===== config.mk =====
export PLATFORM = ihp-sg13g2
export DESIGN_NAME = flag_cond_unit
export DESIGN_NICKNAME = d
export VERILOG_FILES = /design/src/rtl/flag_pkg.sv /design/src/rtl/cond_eval.sv /design/src/rtl/flag_cond_unit.sv
export SDC_FILE = /design/constraint.sdc
export NUM_CORES = 1
export LEC_CHECK = 0
export BUFFER_PORTS_ARGS = -buffer_cell sg13g2_buf_2
export CORE_AREA = 24 24 87 90
export DETAILED_ROUTE_END_ITERATION = 7
export DIE_AREA = 0 0 111 114
export PLACE_DENSITY = 0.53
export SYNTH_ARGS = -nofsm -noshare
export SYNTH_HDL_FRONTEND = slang
export SYNTH_SLANG_ARGS = --single-unit
export TNS_END_PERCENT = 50

===== constraint.sdc =====
create_clock -name CLK -period 3.2 [get_ports CLK]
set_input_delay 0.32 -clock CLK [delete_from_list [all_inputs] [get_ports CLK]]
set_output_delay 0.32 -clock CLK [all_outputs]
set_load 0.02 [all_outputs]

===== src/rtl/flag_pkg.sv =====
// Shared definitions for the ALU flag interface: OP encodings, condition codes,
// the {O,C,S,Z} flag struct and the OP-to-update-enable decode.
package flag_pkg;

  localparam int OP_W   = 5;
  localparam int COND_W = 4;

  // Arithmetic group: OP[4:3] == 2'b00
  localparam logic [OP_W-1:0] OP_ADD   = 5'b00000;
  localparam logic [OP_W-1:0] OP_ADC   = 5'b00001;
  localparam logic [OP_W-1:0] OP_SUB   = 5'b00010;
  localparam logic [OP_W-1:0] OP_SBB   = 5'b00011;
  localparam logic [OP_W-1:0] OP_INC   = 5'b00100;
  localparam logic [OP_W-1:0] OP_DEC   = 5'b00101;
  localparam logic [OP_W-1:0] OP_NEG   = 5'b00110;
  localparam logic [OP_W-1:0] OP_CMP   = 5'b00111;

  // Shifts
  localparam logic [OP_W-1:0] OP_SHL   = 5'b01000;
  localparam logic [OP_W-1:0] OP_SHR   = 5'b01001;

  // 01010..01111 are reserved and never touch the flags
  localparam logic [OP_W-1:0] OP_RSV_LO = 5'b01010;
  localparam logic [OP_W-1:0] OP_RSV_HI = 5'b01111;

  // Logic group
  localparam logic [OP_W-1:0] OP_CLR   = 5'b10000;
  localparam logic [OP_W-1:0] OP_AND   = 5'b10001;
  localparam logic [OP_W-1:0] OP_OR    = 5'b10010;
  localparam logic [OP_W-1:0] OP_PASSB = 5'b10011;
  localparam logic [OP_W-1:0] OP_XOR   = 5'b10100;
  localparam logic [OP_W-1:0] OP_NAND  = 5'b10101;
  localparam logic [OP_W-1:0] OP_NOR   = 5'b10110;
  localparam logic [OP_W-1:0] OP_XNOR  = 5'b10111;
  localparam logic [OP_W-1:0] OP_ANDN  = 5'b11000;
  localparam logic [OP_W-1:0] OP_ORN   = 5'b11001;
  localparam logic [OP_W-1:0] OP_NOTA  = 5'b11010;
  localparam logic [OP_W-1:0] OP_NOTB  = 5'b11011;
  localparam logic [OP_W-1:0] OP_PASSA = 5'b11100;
  localparam logic [OP_W-1:0] OP_NANDN = 5'b11101;
  localparam logic [OP_W-1:0] OP_NORN  = 5'b11110;
  localparam logic [OP_W-1:0] OP_ONE   = 5'b11111;

  typedef enum logic [COND_W-1:0] {
    COND_ALWAYS = 4'd0,
    COND_EQ     = 4'd1,
    COND_NE     = 4'd2,
    COND_MI     = 4'd3,
    COND_PL     = 4'd4,
    COND_CS     = 4'd5,
    COND_CC     = 4'd6,
    COND_VS     = 4'd7,
    COND_VC     = 4'd8,
    COND_LT     = 4'd9,
    COND_GE     = 4'd10,
    COND_LE     = 4'd11,
    COND_GT     = 4'd12,
    COND_LS     = 4'd13,
    COND_HI     = 4'd14,
    COND_NEVER  = 4'd15
  } cond_e;

  typedef struct packed {
    logic o;
    logic c;
    logic s;
    logic z;
  } flags_t;

  // Mask bit order matches flags_t: {O,C,S,Z}
  function automatic logic [3:0] flag_update_mask(input logic [OP_W-1:0] op);
    logic [3:0] mask;
    mask = 4'b0000;
    if (op[4:3] == 2'b00) begin
      mask = 4'b1111;
    end else if (op == OP_SHL || op == OP_SHR) begin
      mask = 4'b0111;
    end else if (op >= OP_RSV_LO && op <= OP_RSV_HI) begin
      mask = 4'b0000;
    end else if (op == OP_CLR) begin
      mask = 4'b0001;
    end else if (op == OP_PASSB || op == OP_ONE) begin
      mask = 4'b0000;
    end else begin
      mask = 4'b0011;
    end
    return mask;
  endfunction

endpackage


===== src/rtl/cond_eval.sv =====
// Combinational branch-condition evaluator; also used by the branch
// predictor checker, so it must stay free of state.
module cond_eval
  import flag_pkg::*;
(
  input  flags_t            flags,
  input  logic [COND_W-1:0] cond,
  output logic              taken
);

  logic lt;

  assign lt = flags.s ^ flags.o;

  always_comb begin
    taken = 1'b0;
    case (cond_e'(cond))
      COND_ALWAYS: taken = 1'b1;
      COND_EQ:     taken = flags.z;
      COND_NE:     taken = ~flags.z;
      COND_MI:     taken = flags.s;
      COND_PL:     taken = ~flags.s;
      COND_CS:     taken = flags.c;
      COND_CC:     taken = ~flags.c;
      COND_VS:     taken = flags.o;
      COND_VC:     taken = ~flags.o;
      COND_LT:     taken = lt;
      COND_GE:     taken = ~lt;
      COND_LE:     taken = flags.z | lt;
      COND_GT:     taken = ~flags.z & ~lt;
      COND_LS:     taken = flags.c | flags.z;
      COND_HI:     taken = ~flags.c & ~flags.z;
      COND_NEVER:  taken = 1'b0;
      default:     taken = 1'b0;
    endcase
  end

endmodule


===== src/rtl/flag_cond_unit.sv =====
// Architectural flag register plus one-cycle branch-condition pipeline.
// Optional shadow save/restore is built only when FLAG_SAVE_EN is defined.
module flag_cond_unit
  import flag_pkg::*;
#(
  parameter int OPW = 5,
  parameter int CW  = 4
) (
  input  logic           CLK,
  input  logic           RESET,
  input  logic           FLAG_WE,
  input  logic [OPW-1:0] OP,
  input  logic           O_IN,
  input  logic           C_IN,
  input  logic           S_IN,
  input  logic           Z_IN,
  input  logic           COND_VALID,
  input  logic [CW-1:0]  COND,
  input  logic           CLR_STICKY,
  input  logic           SAVE,
  input  logic           RESTORE,
  output logic [3:0]     FLAGS,
  output logic           TAKEN_VALID,
  output logic           TAKEN,
  output logic           OVF_STICKY
);

  flags_t     flags_q;
  flags_t     flags_upd;
  flags_t     flags_nxt;
  flags_t     flags_in;
  logic [3:0] upd_mask;
  logic       restore_act;
  logic       sticky_set;
  logic       taken_nxt;

  assign upd_mask = flag_update_mask(OP);
  assign flags_in = '{o: O_IN, c: C_IN, s: S_IN, z: Z_IN};

  always_comb begin
    flags_upd = flags_q;
    if (FLAG_WE) begin
      flags_upd = (flags_q & ~upd_mask) | (flags_in & upd_mask);
    end
  end

`ifdef FLAG_SAVE_EN
  flags_t shadow_q;

  // Restore beats a same-cycle ALU update; SAVE samples pre-edge flags, so
  // SAVE+RESTORE together swaps the two registers.
  assign restore_act = RESTORE;
  assign flags_nxt   = RESTORE ? shadow_q : flags_upd;

  always_ff @(posedge CLK) begin
    if (RESET) begin
      shadow_q <= '0;
    end else if (SAVE) begin
      shadow_q <= flags_q;
    end
  end
`else
  logic unused_save_ctl;

  assign unused_save_ctl = SAVE ^ RESTORE;
  assign restore_act     = 1'b0;
  assign flags_nxt       = flags_upd;
`endif

  // An overflow that is overridden by a restore never commits.
  assign sticky_set = FLAG_WE & upd_mask[3] & O_IN & ~restore_act;

  cond_eval u_cond_eval (
    .flags (flags_nxt),
    .cond  (COND),
    .taken (taken_nxt)
  );

  always_ff @(posedge CLK) begin
    if (RESET) begin
      flags_q     <= '0;
      OVF_STICKY  <= 1'b0;
      TAKEN_VALID <= 1'b0;
      TAKEN       <= 1'b0;
    end else begin
      flags_q <= flags_nxt;
      if (sticky_set) begin
        OVF_STICKY <= 1'b1;
      end else if (CLR_STICKY) begin
        OVF_STICKY <= 1'b0;
      end
      TAKEN_VALID <= COND_VALID;
      if (COND_VALID) begin
        TAKEN <= taken_nxt;
      end
    end
  end

  assign FLAGS = flags_q;

endmodule

==> metrics.cfg <==
[global_routing]
grt_use_total_pct=3.451
antenna_found_initial=0
grt_pass1_wl_um=4831
grt_max_degree=9
grt-ovfl-total=0
grt_pass1_vias=814

[worst_setup_path]
cp-end-kind=flip-flop
crit_type=input pin to flip-flop
cp_slowest_cell=nand3_1
reg2reg_from=FLAGS[0]$_SDFF_PP0_
required_ns=3.23
ff2ff_path_depth=6
worst_setup_path_start_kind=input pin
max_stage_delay_ns=0.24
worstSetupStartpoint=OP[4]
path_cells=buf_2 -> nand3b_1 -> and2_1 -> nand3_1 -> mux2_1 -> a221oi_1 -> and4_1 -> a21oi_1
crit_arrival_ns=1.41
crit_path_max_fanout=8

[routing]
ant_nets=0
wl_per_cell_um=22.68
wl_metal3_um=1486
vias=807
drc=0
first_pass_iters=4
wl_metal4_um=35
wl_metal2_um=1562
vias_per_cell=5.934
drt_wl_total_um=3084
drt_iter0_drc=43

[die]
taps=0
coreArea_mm2=0.003803
dieArea_mm2=0.01265
die_h_um=114
rows=16
initial_utilization_pct=33.30
die_w_um=111
io_pins=27

[yosys]
ys_seq_area_share_pct=27.08
yosysTopAreaCell=dfrbpq_1
yosys.area_share.xor_xnor_pct=2.292
avgSynthCellArea_um2=12.42
yosys.area_share.simple_pct=42.12
synthFlopType=dfrbpq_1
synthCells=102
ys_ff_latch=7
synth.distinct_cells=25
yosysMostFrequentCell=nand3_1
synthesis.area_mm2=0.001266
ys_warn_count=1
synth_compound_area_share_pct=18.91
synth_common_cells=nand3_1, inv_1, a21oi_1, o21ai_1, dfrbpq_1
yosys-top-cells-area=dfrbpq_1, nand3_1, a21oi_1, o21ai_1, and2_1
synth_top_area_share_pct=27.08
synth.mux.area_fraction_pct=4.585
synth_comb_area_leader=simple AND/OR/NAND/NOR gates

[sta]
slew_violations=0
worst_pin_slew_ns=0.2533
rsz0062_at_grt=no
skew_ns=0.0009136
drv_fanout=0
worst_slack_ns=1.820
max_freq_mhz=724.6
tns_ns=0
finalSetupViolCount=0
hold_violations=0
fin_crit_ns=1.380
finalCritPeriodShare_pct=43.13
slew_headroom_pct=89.90

[place]
gp_congestion=0.5159
port_buffers=24
preCtsSetupSlack_ns=1.663
post-dp-hpwl_um=2622

[power_and_ir_drop]
vdd_drop_max_mv=0.9633
total_power_w=0.0002181
power_leakage_nw=141.9
cellPowerDensity_mw_per_mm2=139.8

[layout]
diodes=0
syn2layout_area_growth_pct=23.21
drive_above_1_share_pct=21.32
layout.nets=157

[clocking]
postCtsSetupRepairBufs=0
clk_pin_slew_ns=0.05
hold_buffers=0
cts_buffer_depth=2
cts_resized=0
root_buffer=buf_2
clkSinkCount=7
cts_htree_levels=1
cts_tree=done
cts_buffers=3
insertion_delay_ns=0.15

[run]
cap_viol_max_count=0

[status]
status=finished clean

[min_path]
worstHoldStart=OVF_STICKY$_SDFFE_PP0P_
hold_depth=2
hp-class=flip-flop to flip-flop

## worst max-delay path, delay by kind of cell
family          cells  cell delay (ns)
compound gates      2             0.19
buf+inv             1             0.09
mux                 1             0.21
simple gates        4             0.61
## final cells by class
type                    count  area, um2
clock inverters             1      5.443
repair buffers             25      225.0
multi-input cells          84      860.0
clock buffers               3      27.22
tie cells                   7      50.80
inverters                   9      48.99
flip-flops and latches      7      342.9
fillers                   266       2243
## cell usage in the layout, fill, tap and decap left out
cell type / Yosys / final
xnor2_1: 1 / 1
xor2_1: 1 / 1
nand3_1: 11 / 11
nand2b_1: 4 / 4
and4_1: 3 / 3
a221oi_1: 3 / 3
nand4_1: 4 / 4
nor3_1: 4 / 4
mux2_1: 1 / 1
buf_2: 0 / 27
tiehi: 1 / 7
nor4_1: 3 / 3
nand2_1: 6 / 6
or2_1: 1 / 1
a21o_1: 4 / 4
o21ai_1: 8 / 8
and2_1: 6 / 6
a21oi_1: 8 / 8
nor2_1: 6 / 6
nor2b_1: 3 / 3
nand3b_1: 4 / 4
inv_1: 9 / 10
and3_1: 1 / 1
buf_1: 1 / 1
dfrbpq_1: 7 / 7
mux2_2: 2 / 2
## metal layers
metal | track usage [%] | vias up | share of wire (%)
Metal1 | - | 438 | -
Metal2 | 8.214 | 361 | 51
Metal4 | 0 | 0 | 1.1
Metal5 | 0 | - | 0
Metal3 | 5.882 | 8 | 48
## where the power goes
part / switching (W) / internal, W
clock network: 0.0000198 / 0.0000194
registers: 0.00000194 / 0.000123
logic: 0.0000293 / 0.0000241
## sequential cells by signal, summed over array words and instances (netlist names)
register	count
FLAGS	4
OVF_STICKY	1
TAKEN	1
TAKEN_VALID	1
## final timing paths
check	slack, ns	end
setup / recovery	1.82	TAKEN$_SDFFE_PP0P_
hold / removal	0.31	OVF_STICKY$_SDFFE_PP0P_
setup reg to reg	2.05	TAKEN$_SDFFE_PP0P_
hold reg to reg	0.31	OVF_STICKY$_SDFFE_PP0P_
## per-stage QoR
step	utilization, %	area (um2)	hold slack, ns	std cells
floorplan	-	1310	0.3349	108
global placement	40.17	1528	0.2878	132
detailed placement	40.17	1528	0.2954	132
CTS	41.03	1560	0.3099	136
global route	41.03	1560	0.3026	136
finish	41.03	1560	0.3093	136
## kinds of logic (layout without fill, tap and decap cells)
group | count (synthesis) | in the layout
mux | 3 | 3
other cells | 1 | 7
compound gates | 23 | 23
buf+inv | 10 | 38
flops | 7 | 7
simple gates | 56 | 56
xor+xnor | 2 | 2
No activity file was read; power rests on OpenSTA's default activity.
